===== src/rtl/freq_meas_sequencer.sv =====
// ---------------------------------------------------------------------------
// freq_meas_sequencer
//
// Wishbone master that runs complete measurements on the vernier frequency
// counter. It clears and arms the counter, then polls its control register
// until the counter reports completion. It then reads back the coarse and
// fine counts and presents them to the host. A saturating timeout counter
// forces an abort if the counter never completes. The host can also abort
// a run, and can request continuous back-to-back runs.
//
// Ports
//   clk_i          bus clock, shared with the counter
//   rst_ni         asynchronous active-low reset
//   start_i        start a measurement (only honoured in IDLE)
//   abort_i        cancel the measurement in progress
//   continuous_i   re-arm straight after DONE when high
//   busy_o         high in every state except IDLE
//   valid_o        one-cycle pulse; coarse_o/fine_o carry new results
//   timeout_o      one-cycle pulse in the ABORT cycle of a timeout
//   coarse_o       last coarse count
//   fine_o         last fine count
//   m_*            Wishbone master; single-cycle strobes, ack not used
// ---------------------------------------------------------------------------
module freq_meas_sequencer #(
    parameter int POLL_INTERVAL  = 16,
    parameter int TIMEOUT_CYCLES = 100_000_000,
    parameter int READ_LATENCY   = 1
) (
    input  logic        clk_i,
    input  logic        rst_ni,
    input  logic        start_i,
    input  logic        abort_i,
    input  logic        continuous_i,
    output logic        busy_o,
    output logic        valid_o,
    output logic        timeout_o,
    output logic [31:0] coarse_o,
    output logic [31:0] fine_o,
    output logic [31:0] m_addr_o,
    output logic [31:0] m_dat_o,
    input  logic [31:0] m_dat_i,
    output logic        m_we_o,
    output logic [3:0]  m_sel_o,
    output logic        m_cyc_o,
    output logic        m_stb_o
);

    // Shared down-counter covers both the poll gap and the read latency.
    localparam int               CNT_W     = $clog2(POLL_INTERVAL) + 1;
    localparam logic [CNT_W-1:0] WAIT_LOAD = CNT_W'(POLL_INTERVAL - 1);
    localparam logic [CNT_W-1:0] LAT_LOAD  = CNT_W'(READ_LATENCY - 1);
    localparam logic [CNT_W-1:0] CNT_ONE   = CNT_W'(1);
    localparam logic [32:0]      TMO_LIM   = 33'(TIMEOUT_CYCLES);

    localparam logic [31:0] ADDR_CTRL   = 32'h0000_0008;
    localparam logic [31:0] ADDR_COARSE = 32'h0000_0009;
    localparam logic [31:0] ADDR_FINE   = 32'h0000_000a;

    typedef enum logic [3:0] {
        S_IDLE,
        S_CLR,
        S_ARM,
        S_WAIT,
        S_POLL,
        S_POLL_CAP,
        S_RDC,
        S_RDC_CAP,
        S_RDF,
        S_RDF_CAP,
        S_DONE,
        S_ABORT
    } state_t;

    state_t            r_state;
    state_t            w_next;
    logic              w_next_is_tmo;
    logic [CNT_W-1:0]  r_cnt;
    logic [31:0]       r_tmo;
    logic              r_tmo_flag;
    logic              r_abort_pend;
    logic [31:0]       r_coarse_hold;
    logic [31:0]       r_fine_hold;
    logic [31:0]       r_coarse;
    logic [31:0]       r_fine;

    logic              w_abort;
    logic              w_cnt_zero;
    logic              w_tmo_now;
    logic              w_poll_done;

    function automatic logic [31:0] sat_inc(input logic [31:0] v);
        return (v == 32'hFFFF_FFFF) ? v : v + 32'd1;
    endfunction

    // An abort pulse seen during a read is remembered until the capture ends.
    assign w_abort     = abort_i | r_abort_pend;
    assign w_cnt_zero  = (r_cnt == '0);
    // True when the current counted cycle is the TIMEOUT_CYCLES-th one.
    assign w_tmo_now   = (({1'b0, r_tmo} + 33'd1) >= TMO_LIM);
    assign w_poll_done = !m_dat_i[7] && m_dat_i[0];

    // ---- state register and datapath registers ----
    always_ff @(posedge clk_i or negedge rst_ni) begin
        if (!rst_ni) begin
            r_state       <= S_IDLE;
            r_cnt         <= '0;
            r_tmo         <= '0;
            r_tmo_flag    <= 1'b0;
            r_abort_pend  <= 1'b0;
            r_coarse_hold <= '0;
            r_fine_hold   <= '0;
            r_coarse      <= '0;
            r_fine        <= '0;
        end else begin
            r_state    <= w_next;
            r_tmo_flag <= w_next_is_tmo;

            if (w_next == S_WAIT && r_state != S_WAIT) begin
                r_cnt <= WAIT_LOAD;
            end else if ((w_next == S_POLL_CAP || w_next == S_RDC_CAP ||
                          w_next == S_RDF_CAP) && w_next != r_state) begin
                r_cnt <= LAT_LOAD;
            end else if (!w_cnt_zero) begin
                r_cnt <= r_cnt - CNT_ONE;
            end

            if (r_state == S_ARM) begin
                r_tmo <= '0;
            end else if (r_state == S_WAIT || r_state == S_POLL ||
                         r_state == S_POLL_CAP) begin
                r_tmo <= sat_inc(r_tmo);
            end

            if (r_state == S_IDLE || r_state == S_ABORT) begin
                r_abort_pend <= 1'b0;
            end else if (abort_i) begin
                r_abort_pend <= 1'b1;
            end

            if (r_state == S_RDC_CAP && w_cnt_zero) begin
                r_coarse_hold <= m_dat_i;
            end
            if (r_state == S_RDF_CAP && w_cnt_zero) begin
                r_fine_hold <= m_dat_i;
            end
            if (r_state == S_DONE) begin
                r_coarse <= r_coarse_hold;
                r_fine   <= r_fine_hold;
            end
        end
    end

    // ---- next state and bus outputs ----
    always_comb begin
        w_next        = r_state;
        w_next_is_tmo = 1'b0;
        m_addr_o      = '0;
        m_dat_o       = '0;
        m_we_o        = 1'b0;
        m_sel_o       = 4'h0;
        m_cyc_o       = 1'b0;
        m_stb_o       = 1'b0;

        unique case (r_state)
            S_IDLE: begin
                if (start_i && !abort_i) w_next = S_CLR;
            end
            S_CLR: begin
                m_addr_o = ADDR_CTRL;
                m_dat_o  = 32'h0000_0001;
                m_we_o   = 1'b1;
                w_next   = w_abort ? S_ABORT : S_ARM;
            end
            S_ARM: begin
                m_addr_o = ADDR_CTRL;
                m_dat_o  = 32'h0000_0080;
                m_we_o   = 1'b1;
                w_next   = w_abort ? S_ABORT : S_WAIT;
            end
            S_WAIT: begin
                if (w_abort) begin
                    w_next = S_ABORT;
                end else if (w_tmo_now) begin
                    w_next        = S_ABORT;
                    w_next_is_tmo = 1'b1;
                end else if (w_cnt_zero) begin
                    w_next = S_POLL;
                end
            end
            S_POLL: begin
                m_addr_o = ADDR_CTRL;
                w_next   = S_POLL_CAP;
            end
            S_POLL_CAP: begin
                // A done result in the same capture beats a timeout.
                if (w_cnt_zero) begin
                    if (w_abort) begin
                        w_next = S_ABORT;
                    end else if (w_poll_done) begin
                        w_next = S_RDC;
                    end else if (w_tmo_now) begin
                        w_next        = S_ABORT;
                        w_next_is_tmo = 1'b1;
                    end else begin
                        w_next = S_WAIT;
                    end
                end
            end
            S_RDC: begin
                m_addr_o = ADDR_COARSE;
                w_next   = S_RDC_CAP;
            end
            S_RDC_CAP: begin
                if (w_cnt_zero) w_next = w_abort ? S_ABORT : S_RDF;
            end
            S_RDF: begin
                m_addr_o = ADDR_FINE;
                w_next   = S_RDF_CAP;
            end
            S_RDF_CAP: begin
                if (w_cnt_zero) w_next = w_abort ? S_ABORT : S_DONE;
            end
            S_DONE: begin
                if (w_abort)           w_next = S_ABORT;
                else if (continuous_i) w_next = S_CLR;
                else                   w_next = S_IDLE;
            end
            S_ABORT: begin
                m_addr_o = ADDR_CTRL;
                m_we_o   = 1'b1;
                w_next   = S_IDLE;
            end
            default: w_next = S_IDLE;
        endcase

        // Every issued access is a single strobe with all byte lanes.
        if (r_state == S_CLR || r_state == S_ARM || r_state == S_POLL ||
            r_state == S_RDC || r_state == S_RDF || r_state == S_ABORT) begin
            m_cyc_o = 1'b1;
            m_stb_o = 1'b1;
            m_sel_o = 4'hF;
        end
    end

    assign busy_o    = (r_state != S_IDLE);
    assign valid_o   = (r_state == S_DONE);
    assign timeout_o = (r_state == S_ABORT) && r_tmo_flag;

    // In DONE the result registers are still loading; present the holding
    // registers so valid_o and the new values appear together.
    assign coarse_o  = (r_state == S_DONE) ? r_coarse_hold : r_coarse;
    assign fine_o    = (r_state == S_DONE) ? r_fine_hold   : r_fine;

endmodule


===== config.mk =====
export PLATFORM = asap7
export DESIGN_NAME = freq_meas_sequencer
export DESIGN_NICKNAME = d
export VERILOG_FILES = /design/src/rtl/freq_meas_sequencer.sv
export SDC_FILE = /design/constraint.sdc
export NUM_CORES = 1
export LEC_CHECK = 0
export ABC_AREA = 1
export BUFFER_PORTS_ARGS = -buffer_cell BUFx2_ASAP7_75t_R
export CAP_MARGIN = 20
export CORE_AREA = 3 3 17.1 22.9
export CORNER = BC
export CTS_CLUSTER_DIAMETER = 40
export CTS_CLUSTER_SIZE = 14
export DETAILED_ROUTE_END_ITERATION = 8
export DIE_AREA = 0 0 20.1 25.9
export PLACE_DENSITY_LB_ADDON = 0.08
export SYNTH_ARGS = -nofsm -noshare
export SYNTH_HDL_FRONTEND = slang
export SYNTH_SLANG_ARGS = --single-unit

===== constraint.sdc =====
# times in ps, capacitances in fF
create_clock -name clk_i -period 301 [get_ports clk_i]
set_clock_uncertainty 15 [all_clocks]
set_input_delay 60.2 -clock clk_i [delete_from_list [all_inputs] [get_ports clk_i]]
set_output_delay 60.2 -clock clk_i [all_outputs]
set_load 10 [all_outputs]

[Word level (Yosys, flattened, before mapping)]
Index checks and enable logic that the tools add are counted.
Cells by class
  $add $sub $neg: 3
  order comparisons: 1
  equal/unequal tests: 20
  multiplexer cells: 38
  bitwise logic cells: 1
  reduce and logical (&&, ||, !) cells: 27
Operator list (number)
  $mux W32: 5
  $mux W4: 14
  $pmux W4 S11: 1
  $add A32 B1 Y33 const B: 1
  $ge A33 B27 Y1 const B: 1
  $add A32 B1 Y32 const B: 1
  $eq A32 B32 Y1 const B: 1
  $eq A4 B3 Y1 const B: 6
  $eq A4 B4 Y1 const B: 5
  $pmux W8 S2: 1
  $mux W5: 3
  $eq A4 B2 Y1 const B: 3
  $pmux W4 S3: 1
  $mux W1: 11
  $logic_or A1 B1 Y1: 10
  $logic_and A1 B1 Y1: 7
  $logic_not A5 Y1: 1
  $sub A5 B1 Y5 const B: 1
  $eq A4 B1 Y1 const B: 1
  $logic_not A4 Y1: 1
  $ne A4 B2 Y1 const B: 1
  $ne A4 B4 Y1: 1
  $reduce_bool A2 Y1: 2
  $reduce_bool A4 Y1: 1
  other kinds (9): 10
Storage, ports and cells
  register bits: 171
  input port bits: 37

[Depth between registers and ports, before layout]
Gate-level depths: netlist of run 1.
  depth in word-level cells: 13
  mapped depth: 17
  gate-level depth less buffers: 16

[Worst setup path after synthesis of run 1]
No wires, ideal clock.
  path type: register to output
  start: register r_state[1]
  end: output m_addr_o[3]
  arrival: 276.0 ps
  data required time: 225.8 ps
  slack: -50.2 ps
  stages on the path, launching flop included: 10
  path buffers: 2
  path through: DFFASRHQNx1 -> BUFx2 -> INVx1 -> NOR2x1 -> AND2x2 -> NOR2x1 -> INVx1 -> AO21x1 -> AO21x1 -> BUFx2
On the way
  longest elaborated chain between the ends: 3
  elaborated cells between the ends (all ways): 8
  classes of those cells: eq/ne (6); mux (1); reduce/logical (1)
RTL lines
  start, declared: line 74  | state_t r_state;
  start signal, assigned: line 115  | r_state <= w_next;
  $eq A4 B2 Y1 (tied with other cells): line 164  | unique case (r_state)
  $reduce_or A4 Y1 (no line)
  $pmux W4 S3 (*): line 164
  end, declared: line 39  | output logic [31:0] m_addr_o,
Mark *: on every way between the ends. The rest lies on a longest branch, timed or not.

[Worst setup path in the final report of run 1]
  start: register r_state[1]
  end: output coarse_o[9]
On the way
  longest elaborated chain between the ends: 2
RTL lines
  $eq A4 B4 Y1: line 251  | assign coarse_o = (r_state == S_DONE) ? r_coarse_hold : r_coarse;
  $mux W32: line 251
  end, declared: line 37  | output logic [31:0] coarse_o,
No other way between the ends.

==> flow_summary.ini, run 1 <==
[run_status]
status = complete, but fails checks
violations = negative setup slack

[cells_and_area]
drive_gt1_frac = 0.279
num-nets-final = 1453
antenna_cells = 0
syn_to_final_growth_pct = 31.0
fin_area_um2 = 179

[pwr]
power.switching_uw = 1660
pwr-share-comb = 0.548
p_seq_frac = 0.246
p_leak_uw = 0.101
swShare = 0.443
internal-power_uw = 2090
pwr-share-clk = 0.206
pwr_density_cell_nw_per_um2 = 20900
finalPower_uw = 3740
irDropWorstVdd_v = 0.00674

[critical_path]
rr_worst_depth = 15
path_class = reg2out
path_max_fanout = 21
r2r-start = r_tmo[6]$_DFFE_PN0P_
crit_path_start_kind = flop
crit_arrival_ps = 253
r2r_slack_ps = -5
end_kind = output port
cp.required_ps = 226
reg2reg_to = r_cnt[4]$_DFFE_PN0P_

[sta]
worst_slew_pin_slew_ps = 167
hold_violations = 0
relSlewSlack = 0.478
fin_crit_ps = 328
worst_slack_ps = -27.2
fmax_mhz = 3050
setup-tns-final_ps = -1775
period_share = 1.09
setup_viol = 77
rsz0062_at_grt = true
hold_ws_ps = 4.34
slew_viol_final = 0

[detailed_routing]
post_drt_wl_per_cell_um = 2.17
drc_errors = 0
ant_nets = 0
first_iter_violations = 182
totalWireLength_um = 3410
vias_per_cell = 6.18
vias = 9719
dr.pass1.iters = 4

[logic_synthesis]
syn_area_um2 = 137
syn_inst = 1007
synth_top_area_cell = DFFASRHQNx1
yosys_warnings = 1
async_flop_share = 1.00
synth_top_cells_by_count = 171 x DFFASRHQNx1, 144 x AO21x1, 141 x INVx1
avgSynthCellArea_um2 = 0.136
synth_flop_cell = DFFASRHQNx1
ys_top_cells_by_area = DFFASRHQNx1 47%, AO21x1 9.2%, NOR2x1 8.9%
ys_ff_latch = 171
synth_cell_types = 35
synth.most_common_cell = DFFASRHQNx1
yosysSeqAreaShare = 0.475
synth_top_cell_area_share = 0.475

[place]
placed_area_um2 = 160
portBuffers = 115
dpl.hpwl_um = 2630
gp_congestion = 0.574
post-place-ws_ps = -9.12

[cts]
htree_levels = 4
clock-sinks = 171
cts.path.max_buffers = 2
clkLatencyLatePin_ps = 64
root_buffer = BUFx4
clk_pin_slew_ps = 13
cts_tree = built
cts_buffers = 17

[floorplan]
die_w_um = 20.1
core_um2 = 273
die_height_um = 25.9
start_util = 0.500
pin_count = 175
rows = 72
die_area_um2 = 521

[global_route]
grt_pass1_wl_um = 5090
grt_max_degree = 66
grt_usage = 0.0777
grt-ovfl-total = 0
grt_pass1_vias = 8934

[worst_hold_path]
worstHoldStart = m_dat_i[20]
min_to = r_coarse_hold[20]$_DFFE_PN0P_
worstHoldPathType = in2reg
hold_depth = 3

[job]
max-cap-violations = 0
metal layers:
| metal | track usage | part of all wire | routed length [um] |
|---|---|---|---|
| M5 | 0.0326 | 0.051 | 175 |
| M2 | 0.155 | 0.34 | 1140 |
| M7 | 0 | 0 | 0 |
| M3 | 0.162 | 0.51 | 1750 |
| M6 | 0 | 0 | 0 |
| M4 | 0.0288 | 0.10 | 340 |
registers in the layout, summed over array words and instances, names as in the netlist:
name	flops
r_abort_pend	1
r_cnt	5
r_coarse	32
r_coarse_hold	32
r_fine	32
r_fine_hold	32
r_state	4
r_tmo	32
r_tmo_flag	1
cells in the final DEF (no fill, tap or decap), drive strengths merged, types with 2 or more instances in the layout:
| cell type | Yosys | final |
|---|---|---|
| BUF | 111 | 298 |
| DFFASRHQN | 171 | 171 |
| TIEHI | 1 | 171 |
| NOR2 | 148 | 148 |
| INV | 141 | 146 |
| AO21 | 144 | 144 |
| AND3 | 78 | 78 |
| NAND2 | 74 | 74 |
| TIELO | 1 | 59 |
| OAI21 | 24 | 24 |
| AND2 | 22 | 22 |
| NAND3 | 14 | 14 |
| AO32 | 13 | 13 |
| AOI21 | 11 | 11 |
| XOR2 | 11 | 11 |
| NOR3 | 10 | 10 |
| AO22 | 7 | 7 |
| OA21 | 5 | 5 |
| OR2 | 3 | 3 |
| OAI22 | 3 | 3 |
| OR3 | 3 | 3 |
| OR5 | 2 | 2 |
| AO221 | 2 | 2 |
| AND5 | 2 | 2 |
layout make-up:
cell class	count	area, um2
fillers	1483	94.0
repair buffers	273	29.4
multi-input cells	582	58.8
clock inverters	6	0.773
tie cells	230	10.1
inverters	141	6.23
clock buffers	25	4.69
flip-flops and latches	171	64.8
well taps	144	4.20
power groups by stage:
stage	sequential, uW	clock (uW)	combinational, uW
detailed placement	937	0	1680
global placement	934	0	1680
CTS	918	781	1900
global route	928	809	2120
finish	920	771	2050
floorplan	921	0	1480
worst max path at each step:
stage                                from                   end  slack [ps]
floorplan            r_tmo[1]$_DFFE_PN0P_  r_cnt[0]$_DFFE_PN0P_         -11
global placement    r_tmo[15]$_DFFE_PN0P_  r_cnt[1]$_DFFE_PN0P_          -7
detailed placement   r_tmo[9]$_DFFE_PN0P_  r_cnt[2]$_DFFE_PN0P_          -9
CTS                  r_state[1]$_DFF_PN0_               m_cyc_o         -27
global route         r_state[1]$_DFF_PN0_          coarse_o[19]         -39
finish               r_state[1]$_DFF_PN0_           coarse_o[9]         -27
critical path, stage by stage, from the launching register on:
cell and delay, ps:
DFFASRHQNx1 55, NOR2x1 20, AND2x6 25, BUFx4f 17, BUFx12f 16, NOR2x1 9
AO21x1 20, BUFx6f 18
cell families after synthesis:
logic type | synth area share
AOI/OAI and AO/OA | 0.154
xor gates and xnor gates | 0.0129
buffers and inverters | 0.105
DFF | 0.475
other | 0.000641
and+or+nand+nor | 0.253
timing repair:
action / in CTS / in global routing
hold endpoints to repair: 24 / 18
gates cloned: 0 / 3
hold buffers: 8 / 11
setup endpoints to repair: 82 / 104
pin swaps: 17 / 22
setup buffers: 11 / 29
gates resized for setup: 173 / 99
metrics by stage:
step           cells  utilization
3_3_place_gp    1481        0.588
5_1_grt         1572        0.656
6_report        1572        0.656
3_5_place_dp    1481        0.588
2_1_floorplan   1235            -
4_1_cts         1531        0.631
Note: power is estimated with default switching activity, not from simulation.
==> inputs of run 2 (changes only) <==
--- a/config.mk
+++ b/config.mk
@@ -10,6 +10,7 @@
 export CAP_MARGIN = 20
 export CORE_AREA = 3 3 17.1 22.9
 export CORNER = BC
+export CTS_BUF_LIST = BUFx4_ASAP7_75t_R BUFx8_ASAP7_75t_R BUFx16f_ASAP7_75t_R
 export CTS_CLUSTER_DIAMETER = 40
 export CTS_CLUSTER_SIZE = 14
 export DETAILED_ROUTE_END_ITERATION = 8
==> run 2 against run 1 <==
The run still ends with negative setup slack unresolved. Global-route usage is 0.48 points higher. Largest cell class unchanged. Flip-flop and latch count is the same. Non-clock buffer count rose by 85. Fmax is 4.5% lower. Via count rose by 7.4%. Critical path depth increased by 1. Critical endpoint is now m_stb_o. Count of clock-buffer cells in the layout fell by 4. Total power grew 10%. Utilization rose by 4.2 points. Setup slack worse by 16 ps. Highest routed layer unchanged. Routed wire length rose by 8.6%. Cell count grew 5.5%.
==> flow_summary.ini, run 2 (synthesized netlist as in run 1, its figures left out) <==
[worst_hold_path]
worstHoldStart = m_dat_i[0]
worstHoldPathType = in2reg

[cts]
clk_pin_slew_ps = 11
cts_buffers = 17
clkLatencyLatePin_ps = 81
cts.path.max_buffers = 2
cts_tree = built
root_buffer = BUFx4
clock-sinks = 171
htree_levels = 4

[floorplan]
start_util = 0.500
rows = 72
die_w_um = 20.1
core_um2 = 273
die_area_um2 = 521
pin_count = 175
die_height_um = 25.9

[job]
max-cap-violations = 0

[cells_and_area]
stdcell_count = 1659
syn_to_final_growth_pct = 39.5
num-nets-final = 1540
fin_area_um2 = 191
drive_gt1_frac = 0.341
fillCellCount = 1339
antenna_cells = 0
final_cell_mix = 171 x DFFASRHQNx1, 171 x TIEHIx1, 139 x BUFx3

[detailed_routing]
dr.pass1.iters = 4
vias_per_cell = 6.29
wl_m2_um = 1200
vias = 10400
totalWireLength_um = 3700
drc_errors = 0
post_drt_wl_per_cell_um = 2.23
dr.max_layer_used = M5
first_iter_violations = 225
m4_length_um = 387
ant_nets = 0
wl_m3_um = 1950

[critical_path]
crit_path_start_kind = flop
crit_arrival_ps = 269
cp.required_ps = 226
path_max_fanout = 7
end_kind = output port
path_class = reg2out
crit_start = r_state[0]$_DFF_PN0_
r2r-start = r_tmo[3]$_DFFE_PN0P_

[place]
portBuffers = 115
dpl.hpwl_um = 2630
gp_congestion = 0.574
placed_area_um2 = 160
numPlacedInstances = 1481

[sta]
period_share = 1.14
setup_viol = 79
worst_slack_ps = -42.9
worst_slew_pin_slew_ps = 154
fin_crit_ps = 344
relSlewSlack = 0.517
slew_viol_final = 0
hold_ws_ps = 5.65
hold_violations = 0
rsz0062_at_grt = true
setup-tns-final_ps = -2678
fmax_mhz = 2910

[global_route]
grt_max_degree = 66
grt_pass1_wl_um = 5400
grt_usage = 0.0825
grt-ovfl-total = 0
grt_pass1_vias = 9456

[pwr]
pwr_density_cell_nw_per_um2 = 21600
irDropWorstVdd_v = 0.00682
p_leak_uw = 0.112

[run_status]
status = complete, but fails checks
violations = negative setup slack
[run 2: cell types whose count changed in the layout (fill, tap and decap cells not counted), moves of 6 or more]
cell / previous run / this run
BUFx6f: 82 / 95
BUFx3: 119 / 139
BUFx10: 16 / 0
NOR2x1: 130 / 104
INVx2: 4 / 10
NOR2x2: 18 / 44
BUFx16f: 0 / 16
BUFx2: 61 / 106
[run 2: power breakdown]
part | internal (uW) | leakage [uW] | switching (uW)
Combinational | 923 | 0.0878 | 1330
Sequential | 844 | 0.0178 | 79.7
Clock | 576 | 0.00624 | 369
Total | 2340 | 0.112 | 1780
[run 2: cell type report]
cell class | instances | area (um2) | share of cell area
clock buffer | 21 | 5.72 | 0.0300
clock inverter | 10 | 1.01 | 0.00528
sequential | 171 | 64.8 | 0.340
inverter | 141 | 6.28 | 0.0330
tap | 144 | 4.20 | 0.0220
multi-input combinational | 584 | 60.9 | 0.320
timing repair buffer | 358 | 37.6 | 0.197
tie | 230 | 10.1 | 0.0528
[run 2: what timing repair did]
item,4_1_cts,5_1_grt
pin swaps,21,8
resized for setup,276,67
hold buffers,65,5
cloned,6,6
setup buffers,32,37
hold endpoints to repair,100,8
setup endpoints to repair,85,113
[run 2: worst max-delay path: stages (launching register included)]
cell,delay (ps)
DFFASRHQNx1,49
INVx2,15
NOR2x2,15
AND2x4,19
NOR2x2,8
INVx2,6
AO21x2,21
AO21x2,31
BUFx6f,22
[run 2: metrics by stage]
stage | total power, uW | setup WS, ps | util
final | 4120 | -42.9 | 0.698
after global routing | 4240 | -53.0 | 0.698
after CTS | 3960 | -38.3 | 0.673
after detailed placement | 2620 | -9.12 | 0.588
after global placement | 2610 | -6.71 | 0.588
after floorplan | 2400 | -10.6 | -
[run 2: metal layers]
metal / vias up / GRT usage
M1: 3916 / -
M7: - / 0
M6: 0 / 0
M4: 117 / 0.0282
M5: 0 / 0.0275
M2: 5742 / 0.165
M3: 663 / 0.179
[run 2: final timing paths]
check | to | slack (ps) | depth (start not counted)
setup / recovery | m_stb_o | -43 | 8
hold / removal | r_fine_hold[0]$_DFFE_PN0P_ | 6 | 4
setup reg to reg | r_cnt[4]$_DFFE_PN0P_ | -8 | 15
hold reg to reg | r_fine[25]$_DFF_PN0_ | 32 | 2
max in group asynchronous | r_tmo[21]$_DFFE_PN0P_ | 187 | 5
min in group asynchronous | r_tmo[17]$_DFFE_PN0P_ | 7 | 4
==> inputs of run 3 (changes only) <==
--- a/config.mk
+++ b/config.mk
@@ -8,13 +8,13 @@
 export ABC_AREA = 1
 export BUFFER_PORTS_ARGS = -buffer_cell BUFx2_ASAP7_75t_R
 export CAP_MARGIN = 20
-export CORE_AREA = 3 3 17.1 22.9
+export CORE_AREA = 3 3 16.8 22.5
 export CORNER = BC
 export CTS_BUF_LIST = BUFx4_ASAP7_75t_R BUFx8_ASAP7_75t_R BUFx16f_ASAP7_75t_R
 export CTS_CLUSTER_DIAMETER = 40
 export CTS_CLUSTER_SIZE = 14
 export DETAILED_ROUTE_END_ITERATION = 8
-export DIE_AREA = 0 0 20.1 25.9
+export DIE_AREA = 0 0 19.8 25.5
 export PLACE_DENSITY_LB_ADDON = 0.08
 export SYNTH_ARGS = -nofsm -noshare
 export SYNTH_HDL_FRONTEND = slang
==> constraint.sdc (replaced) <==
# times in ps, capacitances in fF
create_clock -name clk_i -period 290 [get_ports clk_i]
set_clock_uncertainty 15 [all_clocks]
set_input_delay 58 -clock clk_i [delete_from_list [all_inputs] [get_ports clk_i]]
set_output_delay 58 -clock clk_i [all_outputs]
set_load 10 [all_outputs]
==> run 3 against run 2 <==
The run still ends with negative setup slack unresolved. Register-to-register slack got worse by 16 ps. Cell count down 1.1%. Total power rose by 1.4%. Critical path depth did not move. Flip-flop and latch count stayed put.
==> flow_summary.ini, run 3 (synthesized netlist as in run 1, its figures left out) <==
[critical_path]
crit_path_start_kind = flop
path_class = reg2out
cp.required_ps = 217
critical_path.slowest_cell = DFFASRHQNx1
end_kind = output port
crit_family = compound AO/OA/AOI/OAI gates
cpPeakStageDelay_ps = 49
path_max_fanout = 7
crit_arrival_ps = 269
critPathBufInv = 3
worstPathCellList = BUFx3 -> AND2x4 -> AND2x4 -> NOR2x2 -> INVx2 -> AO21x2 -> AO21x2 -> BUFx6f

[detailed_routing]
vias_per_cell = 6.34
totalWireLength_um = 3570
ant_nets = 0
vias = 10400
drc_errors = 0
post_drt_wl_per_cell_um = 2.18
first_iter_violations = 229
dr.pass1.iters = 4

[global_route]
grt-ovfl-total = 0
grt_usage = 0.0849
grt_max_degree = 60
grt_pass1_wl_um = 5400
grt_pass1_vias = 9672

[cells_and_area]
antenna_cells = 0
stdcell_count = 1641
fillCellCount = 1356
final_cell_mix = 171 x DFFASRHQNx1, 171 x TIEHIx1, 137 x BUFx3
num-nets-final = 1527
syn_to_final_growth_pct = 38.2
drive_gt1_frac = 0.338
fin_area_um2 = 189

[pwr]
p_seq_frac = 0.229
pwr-share-clk = 0.231
pwr_density_cell_nw_per_um2 = 22200
irDropWorstVdd_v = 0.00887
p_leak_uw = 0.111
swShare = 0.430
pwr-share-comb = 0.540
internal-power_uw = 2380
power.switching_uw = 1800

[sta]
fin_crit_ps = 342
setup_viol = 84
worst_slack_ps = -51.6
period_share = 1.18
rsz0062_at_grt = true
worst_slew_pin_slew_ps = 115
fmax_mhz = 2930
hold_violations = 0
slew_viol_final = 0
relSlewSlack = 0.640
hold_ws_ps = 2.82

[floorplan]
die_height_um = 25.5
start_util = 0.517
rows = 71
pin_count = 175
die_w_um = 19.8
die_area_um2 = 505
core_um2 = 264

[place]
placed_area_um2 = 162
gp_congestion = 0.573
dpl.hpwl_um = 2560
numPlacedInstances = 1484
portBuffers = 115

[cts]
clk_pin_slew_ps = 12
cts_buffers = 17
cts.path.max_buffers = 2
cts_tree = built
root_buffer = BUFx4
htree_levels = 4
clock-sinks = 171
clkLatencyLatePin_ps = 81

[run_status]
status = complete, but fails checks
violations = negative setup slack

[job]
max-cap-violations = 0

[worst_hold_path]
worstHoldPathType = in2reg
==> run 3: cell type report <==
type	count	area [um2]	share of cell area
clock buffer	22	5.74	0.0304
timing repair buffer	346	36.4	0.193
inverter	141	6.39	0.0338
sequential	171	64.8	0.343
tie	230	10.1	0.0533
multi-input combinational	583	60.6	0.321
tap	142	4.14	0.0219
clock inverter	6	0.539	0.00286
==> run 3: tightest hold or removal path, cell delays in order <==
cell	delay, ps
BUFx2	11
BUFx2	16
AND3x1	13
AO21x1	12
==> run 3: final timing paths <==
| check | from | to | slack (ps) | depth (start not counted) |
|---|---|---|---|---|
| max in group asynchronous | rst_ni | r_fine_hold[21]$_DFFE_PN0P_ | 210 | 4 |
| min | m_dat_i[7] | r_fine_hold[7]$_DFFE_PN0P_ | 3 | 4 |
| max reg2reg | r_tmo[9]$_DFFE_PN0P_ | r_cnt[4]$_DFFE_PN0P_ | -25 | 17 |
| min reg2reg | r_fine_hold[24]$_DFFE_PN0P_ | r_fine[24]$_DFF_PN0_ | 31 | 2 |
| min in group asynchronous | rst_ni | r_coarse[9]$_DFF_PN0_ | 6 | 4 |
| max | r_state[2]$_DFF_PN0_ | m_sel_o[2] | -52 | 8 |
==> run 3: routing by layer <==
layer	part of all wire	wire, um	global-route usage	up-vias
M5	0.038	136	0.0223	0
M4	0.12	424	0.0334	98
M3	0.52	1850	0.183	683
M2	0.32	1160	0.173	5742
M1	-	-	-	3884
M6	0	0	0	0
M7	0	0	0	-
==> run 3: through the flow <==
step           power [uW]  setup slack (ps)  TNS [ps]   util
6_report             4180             -51.6     -3592  0.715
5_1_grt              4310             -60.8     -4453  0.715
4_1_cts              4150             -51.9     -3590  0.703
2_1_floorplan        2520             -21.6      -119      -
3_5_place_dp         2760             -20.4      -111  0.612
3_3_place_gp         2750             -17.1     -87.1  0.612
==> run 3: power groups by stage <==
stage	registers (uW)	clock network, uW	logic, uW
after global placement	970	0	1780
after floorplan	958	0	1560
final	959	966	2260
after global routing	966	1000	2340
after detailed placement	971	0	1790
after CTS	959	974	2210
==> run 3: what timing repair did <==
| item | 4_1_cts | 5_1_grt |
|---|---|---|
| endpoints found under the hold margin | 90 | 0 |
| hold buffers | 67 | 0 |
| setup buffers | 38 | 16 |
| setup endpoints to repair | 100 | 108 |
| pin swaps | 26 | 30 |
| gates resized for setup | 270 | 40 |
| gates cloned | 8 | 1 |
